### src/rtl/lcd_pkg.sv
// Shared state encoding, default delays and panel geometry for the LVDS panel
// power sequencer and the timing generator.
package lcd_pkg;

    typedef enum logic [2:0] {
        StOff        = 3'd0,
        StVddWait    = 3'd1,
        StVidWait    = 3'd2,
        StBlSync     = 3'd3,
        StRun        = 3'd4,
        StBlOffWait  = 3'd5,
        StVidOffWait = 3'd6,
        StCooldown   = 3'd7
    } lcd_state_e;

    localparam int unsigned TickDivDefault     = 72000;
    localparam int unsigned TVddVidDefault     = 20;
    localparam int unsigned TVidBlDefault      = 200;
    localparam int unsigned TBlVidDefault      = 200;
    localparam int unsigned TVidVddDefault     = 20;
    localparam int unsigned TOffMinDefault     = 500;
    localparam int unsigned PwmBitsDefault     = 8;
    localparam int unsigned PwmPrescaleDefault = 16;

    localparam int unsigned HActive = 1366;
    localparam int unsigned VActive = 768;
    localparam int unsigned HBlank  = 169;
    localparam int unsigned VBlank  = 12;
    localparam int unsigned HTotal  = HActive + HBlank;
    localparam int unsigned VTotal  = VActive + VBlank;

    function automatic int unsigned max2(input int unsigned a, input int unsigned b);
        return (a > b) ? a : b;
    endfunction

    function automatic logic vdd_on(input lcd_state_e s);
        return (s != StOff) && (s != StCooldown);
    endfunction

    function automatic logic video_on(input lcd_state_e s);
        return (s == StVidWait) || (s == StBlSync) || (s == StRun) || (s == StBlOffWait);
    endfunction

endpackage

### src/rtl/lcd_bl_pwm.sv
// Backlight PWM: free-running prescaled counter, brightness latched at wrap and at
// RUN entry so a duty change never splits a period.
module lcd_bl_pwm #(
    parameter int unsigned PWM_BITS     = 8,
    parameter int unsigned PWM_PRESCALE = 16
) (
    input  logic                clk,
    input  logic                rst,
    input  logic                led_en_next,
    input  logic                run_entry,
    input  logic [PWM_BITS-1:0] brightness,
    output logic                led_pwm
);

    localparam int unsigned PW = (PWM_PRESCALE > 1) ? $clog2(PWM_PRESCALE) : 1;
    localparam logic [PW-1:0] PreLast = PW'(PWM_PRESCALE - 1);
    localparam logic [PWM_BITS-1:0] CntMax = '1;

    logic [PW-1:0]       pre_q, pre_d;
    logic [PWM_BITS-1:0] cnt_q, cnt_d;
    logic [PWM_BITS-1:0] lat_q, lat_d;
    logic                step;

    always_comb begin
        step  = (pre_q == PreLast);
        pre_d = step ? '0 : pre_q + 1'b1;
        cnt_d = step ? cnt_q + 1'b1 : cnt_q;
        lat_d = lat_q;
        if ((step && (cnt_q == CntMax)) || run_entry) begin
            lat_d = brightness;
        end
    end

    // Output is registered from next-state values so it lines up with led_en.
    always_ff @(posedge clk) begin
        if (rst) begin
            pre_q   <= '0;
            cnt_q   <= '0;
            lat_q   <= '0;
            led_pwm <= 1'b0;
        end else begin
            pre_q   <= pre_d;
            cnt_q   <= cnt_d;
            lat_q   <= lat_d;
            led_pwm <= led_en_next & ((lat_d == CntMax) | (cnt_d < lat_d));
        end
    end

endmodule

### src/rtl/lcd_power_sequencer.sv
// LVDS panel power sequencer: VDD -> video -> backlight on the way up, reverse on
// the way down, with a sticky clock-loss fault and a minimum off time.
module lcd_power_sequencer
    import lcd_pkg::*;
#(
    parameter int unsigned TICK_DIV     = TickDivDefault,
    parameter int unsigned T_VDD_VID    = TVddVidDefault,
    parameter int unsigned T_VID_BL     = TVidBlDefault,
    parameter int unsigned T_BL_VID     = TBlVidDefault,
    parameter int unsigned T_VID_VDD    = TVidVddDefault,
    parameter int unsigned T_OFF_MIN    = TOffMinDefault,
    parameter int unsigned PWM_BITS     = PwmBitsDefault,
    parameter int unsigned PWM_PRESCALE = PwmPrescaleDefault
) (
    input  logic                clk,
    input  logic                rst,
    input  logic                enable,
    input  logic                pll_locked,
    input  logic                frame_start,
    input  logic [PWM_BITS-1:0] brightness,
    output logic                panel_vdd_en,
    output logic                video_en,
    output logic                led_en,
    output logic                led_pwm,
    output logic                ready,
    output logic                fault,
    output logic [2:0]          state
);

    localparam int unsigned TMax = max2(max2(max2(T_VDD_VID, T_VID_BL), max2(T_BL_VID,
                                       T_VID_VDD)), T_OFF_MIN);
    localparam int unsigned DW = (TMax > 0) ? $clog2(TMax + 1) : 1;
    localparam int unsigned TW = (TICK_DIV > 1) ? $clog2(TICK_DIV) : 1;
    localparam logic [TW-1:0] TickLast = TW'(TICK_DIV - 1);

    localparam logic [DW-1:0] LdVddVid = DW'(T_VDD_VID);
    localparam logic [DW-1:0] LdVidBl  = DW'(T_VID_BL);
    localparam logic [DW-1:0] LdBlVid  = DW'(T_BL_VID);
    localparam logic [DW-1:0] LdVidVdd = DW'(T_VID_VDD);
    localparam logic [DW-1:0] LdOffMin = DW'(T_OFF_MIN);

    lcd_state_e    state_q, state_d;
    logic [TW-1:0] tick_q;
    logic [DW-1:0] left_q;
    logic [DW-1:0] load_val;
    logic          load;
    logic          expired;
    logic          abort;
    logic          fault_d;
    logic          run_entry;

    always_comb begin
        // Last tick's final cycle, or a zero-length delay that expires on entry.
        expired  = (left_q == '0) || ((left_q == DW'(1)) && (tick_q == TickLast));
        abort    = ~enable | ~pll_locked;
        state_d  = state_q;
        load     = 1'b0;
        load_val = '0;

        unique case (state_q)
            StOff: begin
                if (enable && pll_locked && !fault) begin
                    state_d  = StVddWait;
                    load     = 1'b1;
                    load_val = LdVddVid;
                end
            end
            StVddWait: begin
                if (abort) begin
                    state_d  = StVidOffWait;
                    load     = 1'b1;
                    load_val = LdVidVdd;
                end else if (expired) begin
                    state_d  = StVidWait;
                    load     = 1'b1;
                    load_val = LdVidBl;
                end
            end
            StVidWait: begin
                if (abort) begin
                    state_d  = StVidOffWait;
                    load     = 1'b1;
                    load_val = LdVidVdd;
                end else if (expired) begin
                    state_d = StBlSync;
                end
            end
            StBlSync: begin
                if (abort) begin
                    state_d  = StVidOffWait;
                    load     = 1'b1;
                    load_val = LdVidVdd;
                end else if (frame_start) begin
                    state_d = StRun;
                end
            end
            StRun: begin
                if (abort) begin
                    state_d  = StBlOffWait;
                    load     = 1'b1;
                    load_val = LdBlVid;
                end
            end
            StBlOffWait: begin
                if (expired) begin
                    state_d  = StVidOffWait;
                    load     = 1'b1;
                    load_val = LdVidVdd;
                end
            end
            StVidOffWait: begin
                if (expired) begin
                    state_d  = StCooldown;
                    load     = 1'b1;
                    load_val = LdOffMin;
                end
            end
            StCooldown: begin
                if (expired) begin
                    state_d = StOff;
                end
            end
            default: state_d = StOff;
        endcase

        fault_d = fault;
        if (!pll_locked && (state_q != StOff) && (state_q != StCooldown)) begin
            fault_d = 1'b1;
        end else if ((state_q == StOff) && !enable) begin
            fault_d = 1'b0;
        end

        run_entry = (state_d == StRun) && (state_q != StRun);
    end

    always_ff @(posedge clk) begin
        if (rst) begin
            state_q      <= StOff;
            tick_q       <= '0;
            left_q       <= '0;
            fault        <= 1'b0;
            panel_vdd_en <= 1'b0;
            video_en     <= 1'b0;
            led_en       <= 1'b0;
            ready        <= 1'b0;
        end else begin
            state_q <= state_d;
            fault   <= fault_d;
            if (load) begin
                tick_q <= '0;
                left_q <= load_val;
            end else if (!expired) begin
                if (tick_q == TickLast) begin
                    tick_q <= '0;
                    left_q <= left_q - 1'b1;
                end else begin
                    tick_q <= tick_q + 1'b1;
                end
            end
            panel_vdd_en <= vdd_on(state_d);
            video_en     <= video_on(state_d);
            led_en       <= (state_d == StRun);
            ready        <= (state_d == StRun);
        end
    end

    assign state = state_q;

    lcd_bl_pwm #(
        .PWM_BITS    (PWM_BITS),
        .PWM_PRESCALE(PWM_PRESCALE)
    ) u_bl_pwm (
        .clk        (clk),
        .rst        (rst),
        .led_en_next(state_d == StRun),
        .run_entry  (run_entry),
        .brightness (brightness),
        .led_pwm    (led_pwm)
    );

endmodule

### config.mk
export PLATFORM = ihp-sg13g2
export DESIGN_NAME = lcd_power_sequencer
export DESIGN_NICKNAME = d
export VERILOG_FILES = /design/src/rtl/lcd_pkg.sv /design/src/rtl/lcd_bl_pwm.sv /design/src/rtl/lcd_power_sequencer.sv
export SDC_FILE = /design/constraint.sdc
export NUM_CORES = 1
export LEC_CHECK = 0
export BUFFER_PORTS_ARGS = -buffer_cell sg13g2_buf_2
export CAP_MARGIN = 20
export CORE_MARGIN = 25
export CORE_UTILIZATION = 45
export DETAILED_ROUTE_END_ITERATION = 7
export PLACE_DENSITY = 0.73
export SETUP_SLACK_MARGIN = 0.2
export SLEW_MARGIN = 15
export SYNTH_ARGS = -nofsm -noshare
export SYNTH_HDL_FRONTEND = slang
export SYNTH_SLANG_ARGS = --single-unit
### constraint.sdc
create_clock -name clk -period 3 [get_ports clk]
set_input_delay 0.6 -clock clk [delete_from_list [all_inputs] [get_ports clk]]
set_output_delay 0.6 -clock clk [all_outputs]
set_load 0.01 [all_outputs]
==> results of run 1 <==
[worst min-delay path, delay by kind of cell, from the launching register on]
kind,cells,cell delay (ns)
flip-flops,1,0.20
AO/OA/AOI/OAI,1,0.05
AND/OR/NAND/NOR,1,0.03
[power breakdown]
part           internal (W)  total (W)  switching (W)
sequential          0.00112    0.00118      0.0000655
clock              0.000113   0.000269       0.000155
combinational      0.000320   0.000786       0.000465
[layout make-up]
cell class / count / area [um^2] / area share (%)
clock buffers: 9 / 131 / 1.87
clock inverters: 2 / 10.9 / 0.156
inverters: 13 / 70.8 / 1.01
multi-input cells: 343 / 3420 / 49.0
flip-flops and latches: 54 / 2650 / 37.9
tie cells: 54 / 392 / 5.61
repair buffers: 38 / 314 / 4.49
[stage by stage]
stage / util, % / cells
global route: 50.3 / 513
detailed placement: 49.3 / 502
CTS: 50.3 / 513
global placement: 49.3 / 502
finish: 50.3 / 513
floorplan: - / 493
[sequential cells by signal (all words and copies together), names as in the netlist]
signal            flops
u_bl_pwm.lat_q        8
left_q                9
video_en              1
state                 3
ready                 1
u_bl_pwm.led_pwm      1
u_bl_pwm.cnt_q        8
fault                 1
panel_vdd_en          1
tick_q               17
u_bl_pwm.pre_q        4
[logic make-up (layout without fill, tap and decap cells)]
logic type / Yosys count / in the layout / share of synthesized area [%]
xor gates and xnor gates: 30 / 30 / 6.80
other: 1 / 54 / 0.113
muxes: 5 / 5 / 1.42
buffers and inverters: 42 / 62 / 5.10
and+or+nand+nor: 220 / 220 / 31.3
DFF: 54 / 54 / 41.3
AOI/OAI and AO/OA: 88 / 88 / 13.9
[synthesized netlist by cell type]
| cell type | number | area share, % |
|---|---|---|
| a21o_1 | 3 | 0.60 |
| nor2b_1 | 16 | 2.3 |
| a21o_2 | 1 | 0.23 |
| mux2_1 | 5 | 1.4 |
| a21oi_1 | 38 | 5.4 |
| or2_1 | 5 | 0.71 |
| or3_1 | 4 | 0.79 |
| nand3b_1 | 5 | 0.99 |
| buf_4 | 2 | 0.45 |
| nand2_1 | 46 | 5.2 |
| buf_2 | 8 | 1.1 |
| a22oi_1 | 10 | 1.7 |
| nor4_2 | 4 | 1.4 |
| nor2_1 | 55 | 6.2 |
| nor3_2 | 3 | 0.77 |
| a21oi_2 | 2 | 0.45 |
| nand3_1 | 22 | 3.1 |
| inv_1 | 13 | 1.1 |
| xnor2_1 | 13 | 2.9 |
| xor2_1 | 17 | 3.9 |
| and3_1 | 4 | 0.79 |
| nor4_1 | 1 | 0.17 |
| dfrbpq_1 | 54 | 41 |
| and2_1 | 10 | 1.4 |
| nand2_2 | 3 | 0.51 |
| nor2_2 | 2 | 0.34 |
| nand2b_1 | 11 | 1.6 |
| nand4_1 | 9 | 1.5 |
| nor3_1 | 12 | 1.7 |
| buf_1 | 18 | 2.0 |
| a221oi_1 | 9 | 2.0 |
| tiehi | 1 | 0.11 |
| or4_1 | 2 | 0.45 |
| o21ai_1 | 25 | 3.5 |
| buf_8 | 1 | 0.37 |
| and4_1 | 6 | 1.4 |
[final timing paths]
path                                start          endpoint  slack, ns  cells past startpoint
worst max-delay path            tick_q[3]  u_bl_pwm.led_pwm       1.10                     10
worst min-delay path            left_q[8]         left_q[8]       0.31                      2
worst max register to register  tick_q[3]  u_bl_pwm.led_pwm       1.10                     10
worst min register to register  left_q[8]         left_q[8]       0.31                      2
[per-layer routing]
| layer | wire length, um | track usage (%) | vias to the layer above |
|---|---|---|---|
| Metal1 | - | - | 1643 |
| Metal2 | 5900 | 14.7 | 1350 |
| Metal3 | 4600 | 7.86 | 105 |
| Metal4 | 554 | 0.0945 | 0 |
| Metal5 | 0 | 0 | - |
==> qor.csv, run 1 <==
metric;value;unit
outcome;finished, final reports clean;
I/O pins;22;
first-pass GRT wire length;18600;um
Setup CP Type;reg2reg;
WP buf/inv;1;
via/cell ratio;6.04;
commonest non-fill, non-tap cell in the layout;nor2_1;
Initial DRT Pass Iterations;4;
GP Congestion;0.507;
Detailed Route Iter0 Violations;266;
Starting Density;46.1;%
GRT overflow;0;
worst path required time;3.12;ns
vias;3098;
register area share after synthesis;41.3;%
drt total wl;11100;um
clk slew on worst S/H paths;0.06;ns
Lkg Pwr;452;nW
Clock Latency Late Sink;0.24;ns
post-CTS setup repair buffer count;0;
DRC viols;0;
Final Hold Fails;0;
critical path's top delay family;simple AND/OR/NAND/NOR gates;
Die Width;169;um
Resized Gates After CTS;0;
Layout fillers;827;
# diodes;0;
initial antenna violation count;0;
Clock Sinks;54;
cells along the critical path;and4_1, nand3_1, or4_1, a21o_1, a21o_2, nand2_2, buf_1, a21oi_1, or2_1, a21oi_1;
largest net degree at the start of global routing;9;
TritonCTS clock tree;built;
Die Span Y;169;um
worst slew pin tran;0.443;ns
CP endpoint kind;flop;
pre-CTS setup slack;0.915;ns
DP HPWL;8600;um
WL/cell;21.5;um
Max Clk Rate;525;MHz
Final Setup Violations;0;
slowest cell on the critical path;or4_1;
Period minus WS final;1.90;ns
commonest non-fill, non-tap cells in the layout;nor2_1, dfrbpq_1, tiehi, nand2_1, a21oi_1;
Design Power;0.00224;W
CORE AREA;13900;um^2
Synth Area per Inst;14.5;um^2
fin crit share;63.5;%
max-fanout violation count;0;
max-slew violations;0;
Critical Path Max Stage Delay;0.35;ns
Netlist cell types;36;
area added between synthesis and finish;9.13;%
Buffers on Ports;21;
H-tree depth;3;
Power Dens Cells;321;nW/um^2
most frequent CP cell;a21oi_1;
CTS max path bufs;2;
FF+latch count, synth;54;
antenna viol nets, final;0;
Final TNS setup;0;ns
Worst IR Drop VDD;0.00835;V
synthesized instance count;440;
RSZ-0062 raised after global routing;false;
worst-case hold slack;0.307;ns
Final Skew;0.0101;ns
share of cells above drive strength 1;8.77;%
Hold Path Class;reg2reg;
Num CTS Buffers;9;
cell area after synthesis;6400;um^2
Final Cell Area;6990;um^2
final worst slack;1.10;ns
Root Buffer;buf_4;
Slew headroom;82.3;%
Post-DP Area;6840;um^2
fin nets;526;
critical path launch point type;flop;
maxcap violations;0;
Core Rows;31;
Crit Path Max Fanout;8;
count of yosys warnings during synthesis;1;
All-Layer GR Usage;5.47;%
cts hold-fix bufs;0;
Arr. time, crit path;2.03;ns
die area;28700;um^2
via count of the first global-routing pass;3097;
Tapcell Cnt;0;
No activity file was read; power rests on OpenSTA's default activity.
==> run 2: changes to the inputs <==
Settings changed: PLACE_DENSITY 0.73 to 0.75.
Clock period 3 ns to 1.5 ns, I/O delays scaled along.
==> qor.csv, run 2 (synthesized netlist as in run 1, its figures left out) <==
metric;value;unit
outcome;complete, but fails checks;
violated checks;setup timing;
pre-CTS setup slack;-0.175;ns
worst-case hold slack;0.236;ns
max-fanout violation count;0;
Layout fillers;715;
share of cells above drive strength 1;20.8;%
Layout Utilization;61.9;%
max-slew violations;0;
WL/cell;20.6;um
Root Buffer;buf_4;
Crit Path Max Fanout;5;
via/cell ratio;5.74;
largest net degree at the start of global routing;9;
multi-input logic area;3660;um^2
Num CTS Buffers;9;
Worst Hold Path Cells;2;
Reg area;2660;um^2
Die Width;169;um
Worst Hold Path EP;state[2];
worst r2r path cells;11;
Final Setup Violations;38;
Starting Density;46.1;%
GRT overflow;0;
max reg flops;17;
Power Dens Cells;629;nW/um^2
DP HPWL;9890;um
worst slew pin tran;0.240;ns
Worst IR Drop VDD;0.0118;V
Die Span Y;169;um
# diodes;0;
commonest non-fill, non-tap cells in the layout;buf_1, tiehi, dfrbpq_1, buf_2, nor2_1;
DRC viols;0;
Max Clk Rate;581;MHz
Initial DRT Pass Iterations;5;
Buffers on Ports;21;
dpl cells;613;
r2r setup slk;-0.22;ns
GP Congestion;0.500;
initial antenna violation count;0;
area added between synthesis and finish;34.4;%
CORE AREA;13900;um^2
I/O pins;22;
All-Layer GR Usage;6.24;%
HP Start;rst;
first-pass GRT wire length;21600;um
commonest non-fill, non-tap cell in the layout;buf_1;
critical path launch point type;flop;
Clock Sinks;54;
Hold Path Class;in2reg;
cells along the critical path;nor2b_2, nand4_1, or4_1, buf_1, a21oi_2, a21oi_2, buf_2, o21ai_1, a21oi_1, o21ai_1, a21oi_1;
via count of the first global-routing pass;3661;
clk slew on worst S/H paths;0.05;ns
critical path's top delay family;simple AND/OR/NAND/NOR gates;
CP endpoint kind;flop;
Setup CP Type;reg2reg;
Clock Latency Late Sink;0.24;ns
Detailed Route Iter0 Violations;322;
die area;28700;um^2
slowest cell on the critical path;or4_1;
Final TNS setup;-5.82;ns
H-tree depth;3;
vias;3775;
TritonCTS clock tree;built;
fin nets;666;
r2r startpoint;left_q[0];
antenna viol nets, final;0;
Slew headroom;90.4;%
CTS max path bufs;2;
Final Hold Fails;0;
fin crit share;115;%
Top Registers;tick_q: 17 flops, left_q: 9 flops;
maxcap violations;0;
final worst slack;-0.220;ns
WP buf/inv;2;
Core Rows;31;
Top reg by flops;tick_q;
drt total wl;13600;um
Period minus WS final;1.72;ns
Tapcell Cnt;0;
r2r endpoint;u_bl_pwm.led_pwm;
Critical Path Max Stage Delay;0.30;ns
Arr. time, crit path;1.84;ns
worst path required time;1.62;ns
non-filler cells, final;658;
RSZ-0062 raised after global routing;true;
Lkg Pwr;381;nW
Final Skew;0.00970;ns
==> run 2: cell count changes in the layout (fill, tap and decap cells not counted), moves of 12 or more <==
cell,before,now
buf_1,17,128
buf_2,21,41
a21oi_1,38,22
a21oi_2,2,18
nor2_1,55,39
nor2_2,2,18
nand2_1,46,34
nand2_2,3,15
==> run 2: final cells by class <==
class / count / share of cell area, %
Tie cell: 54 / 4.56
Clock inverter: 2 / 0.127
Sequential cell: 54 / 30.9
Inverter: 13 / 0.822
Timing Repair Buffer: 178 / 19.2
Multi-Input combinational cell: 343 / 42.5
Clock buffer: 14 / 1.94
==> run 2: what timing repair did <==
| item | 4_1_cts | 5_1_grt |
|---|---|---|
| pin swaps | 31 | 22 |
| gates resized for setup | 45 | 33 |
| setup buffers | 16 | 13 |
| hold buffers | 0 | 0 |
| endpoints found under the setup margin | 40 | 42 |
==> run 2: per-layer routing <==
layer / up-vias / wire length, um / track usage [%]
Metal1: 1940 / - / -
Metal4: 9 / 1000 / 0.283
Metal2: 1642 / 7610 / 17.2
Metal3: 184 / 4940 / 8.54
Metal5: - / 25 / 0
==> run 2: worst max-delay path by stage <==
stage | startpoint | to | slack [ns] | cells after the start
5_1_grt | tick_q[14] | tick_q[6] | -0.32 | 14
2_1_floorplan | left_q[0] | u_bl_pwm.led_pwm | -0.08 | 11
3_5_place_dp | left_q[0] | tick_q[6] | -0.17 | 10
4_1_cts | tick_q[14] | u_bl_pwm.led_pwm | -0.13 | 11
6_report | left_q[0] | u_bl_pwm.led_pwm | -0.22 | 11
3_3_place_gp | tick_q[16] | u_bl_pwm.led_pwm | -0.12 | 9
==> run 2: power breakdown <==
part	switching (W)	total [W]	internal, W
combinational	0.00126	0.00246	0.00120
sequential	0.000119	0.00236	0.00224
clock	0.000333	0.000596	0.000263
==> run 2: per-stage QoR <==
| stage | instance area (um^2) | total power (W) |
|---|---|---|
| floorplan | 6860 | 0.00363 |
| global placement | 7760 | 0.00426 |
| detailed placement | 7760 | 0.00431 |
| CTS | 8300 | 0.00517 |
| global route | 8600 | 0.00572 |
| finish | 8600 | 0.00541 |
==> run 2: worst register-to-register path: cells and delay by family, from the launching register on <==
family / cells / stage delay (ns)
AND/OR/NAND/NOR: 3 / 0.60
flip-flops: 1 / 0.22
AO/OA/AOI/OAI: 6 / 0.56
buffers and inverters: 2 / 0.22
==> run 3: changes to the inputs <==
Settings changed: RECOVER_POWER from default to 50.
==> qor.csv, run 3 (synthesized netlist as in run 1, its figures left out) <==
metric;value;unit
Metal4 WL post-DR;1000;um
initial antenna violation count;0;
die area;28700;um^2
Max Clk Rate;581;MHz
Power Dens Cells;629;nW/um^2
first-pass GRT wire length;21600;um
Top Registers;tick_q: 17 flops, left_q: 9 flops;
DRC viols;0;
pre-CTS setup slack;-0.175;ns
TritonCTS clock tree;built;
Root Buffer;buf_4;
Starting Density;46.1;%
CORE AREA;13900;um^2
worst path required time;1.62;ns
Critical Path Max Stage Delay;0.30;ns
All-Layer GR Usage;6.24;%
final worst slack;-0.221;ns
# diodes;0;
max reg flops;17;
WP buf/inv;2;
Crit Path Max Fanout;5;
critical path's top delay family;simple AND/OR/NAND/NOR gates;
Net Switching;0.00171;W
Tapcell Cnt;0;
Top Metal Used;Metal5;
Die Width;169;um
CP endpoint kind;flop;
Num CTS Buffers;9;
Metal3 WL post-DR;4940;um
Die Span Y;169;um
Final Setup Violations;38;
WL Metal2;7620;um
Post-DP Area;7760;um^2
max-slew violations;0;
worst slew pin tran;0.248;ns
Reg power frac;43.6;%
Layout fillers;719;
sw frac;31.6;%
DP HPWL;9890;um
Worst IR Drop VDD;0.0113;V
cts hold-fix bufs;0;
clock share of power;11.0;%
WL/cell;20.6;um
non-filler cells, final;658;
drt total wl;13600;um
I/O pins;22;
Slew headroom;90.1;%
violated checks;setup timing;
critical path launch point type;flop;
max-fanout violation count;0;
H-tree depth;3;
via/cell ratio;5.74;
Initial DRT Pass Iterations;5;
Core Rows;31;
fin nets;666;
antenna viol nets, final;0;
fin crit share;115;%
Clock Sinks;54;
cells along the critical path;nor2b_2, nand4_1, or4_1, buf_1, a21oi_2, a21oi_2, buf_2, o21ai_1, a21oi_1, o21ai_1, a21oi_1;
Design Power;0.00540;W
vias;3778;
outcome;complete, but fails checks;
share of cells above drive strength 1;19.9;%
Hold Path Class;in2reg;
via count of the first global-routing pass;3661;
Arr. time, crit path;1.84;ns
GP Congestion;0.500;
RSZ-0062 raised after global routing;true;
clk slew on worst S/H paths;0.05;ns
internal cell power;0.00369;W
slowest cell on the critical path;or4_1;
Final Skew;0.00970;ns
Clock Latency Late Sink;0.24;ns
Comb pwr share;45.4;%
CTS max path bufs;2;
Setup CP Type;reg2reg;
commonest non-fill, non-tap cells in the layout;buf_1, tiehi, dfrbpq_1, nor2_1, buf_2;
area added between synthesis and finish;34.2;%
largest net degree at the start of global routing;9;
Final Cell Area;8590;um^2
Final Hold Fails;0;
Buffers on Ports;21;
Period minus WS final;1.72;ns
dpl cells;613;
maxcap violations;0;
commonest non-fill, non-tap cell in the layout;buf_1;
Detailed Route Iter0 Violations;321;
GRT overflow;0;
Top reg by flops;tick_q;
Lkg Pwr;380;nW
==> run 3: per-layer routing <==
| layer | track usage [%] | vias to the layer above |
|---|---|---|
| Metal5 | 0 | - |
| Metal4 | 0.283 | 7 |
| Metal3 | 8.54 | 182 |
| Metal2 | 17.2 | 1649 |
| Metal1 | - | 1940 |
==> run 3: layout make-up <==
cell class,count,area (um^2),area share (%)
Clock buffer,14,167,1.94
Clock inverter,2,10.9,0.127
Inverter,13,70.8,0.823
Multi-Input combinational cell,343,3660,42.5
Sequential cell,54,2660,30.9
Tie cell,54,392,4.56
Timing Repair Buffer,178,1640,19.1
==> run 3: timing repair <==
item,in CTS,in global routing
pin swaps,31,22
endpoints found under the setup margin,40,42
setup buffers,16,13
gates cloned,0,0
gates resized for setup,45,33
==> run 3: final timing paths <==
check	startpoint	end	slack, ns	depth (start not counted)
worst max-delay path	left_q[0]	u_bl_pwm.led_pwm	-0.22	11
worst min register to register	u_bl_pwm.lat_q[2]	u_bl_pwm.lat_q[2]	0.32	2
worst max register to register	left_q[0]	u_bl_pwm.led_pwm	-0.22	11
worst min-delay path	brightness[0]	u_bl_pwm.lat_q[0]	0.26	3
==> run 3: power by group through the flow <==
stage	Combinational, W	Sequential (W)	Clock [W]
after global routing	0.00267	0.00237	0.000675
after floorplan	0.00127	0.00236	0
after global placement	0.00190	0.00237	0
final	0.00245	0.00236	0.000595
after CTS	0.00221	0.00234	0.000615
after detailed placement	0.00194	0.00237	0
==> run 3: worst reg2reg max path: stages, from the launching register on <==
cell	delay, ns
dfrbpq_2	0.22
nor2b_2	0.12
nand4_1	0.18
or4_1	0.30
buf_1	0.11
a21oi_2	0.11
a21oi_2	0.08
buf_2	0.11
o21ai_1	0.11
a21oi_1	0.10
o21ai_1	0.11
a21oi_1	0.05
==> run 3: stage by stage <==
stage               utilization (%)  hold WS [ns]  setup TNS, ns
floorplan                         -         0.275        -0.0828
global placement               55.9         0.300          -1.25
detailed placement             55.9         0.309          -2.83
CTS                            59.7         0.217          -1.98
global route                   61.9         0.235         -10.22
finish                         61.9         0.265          -5.82
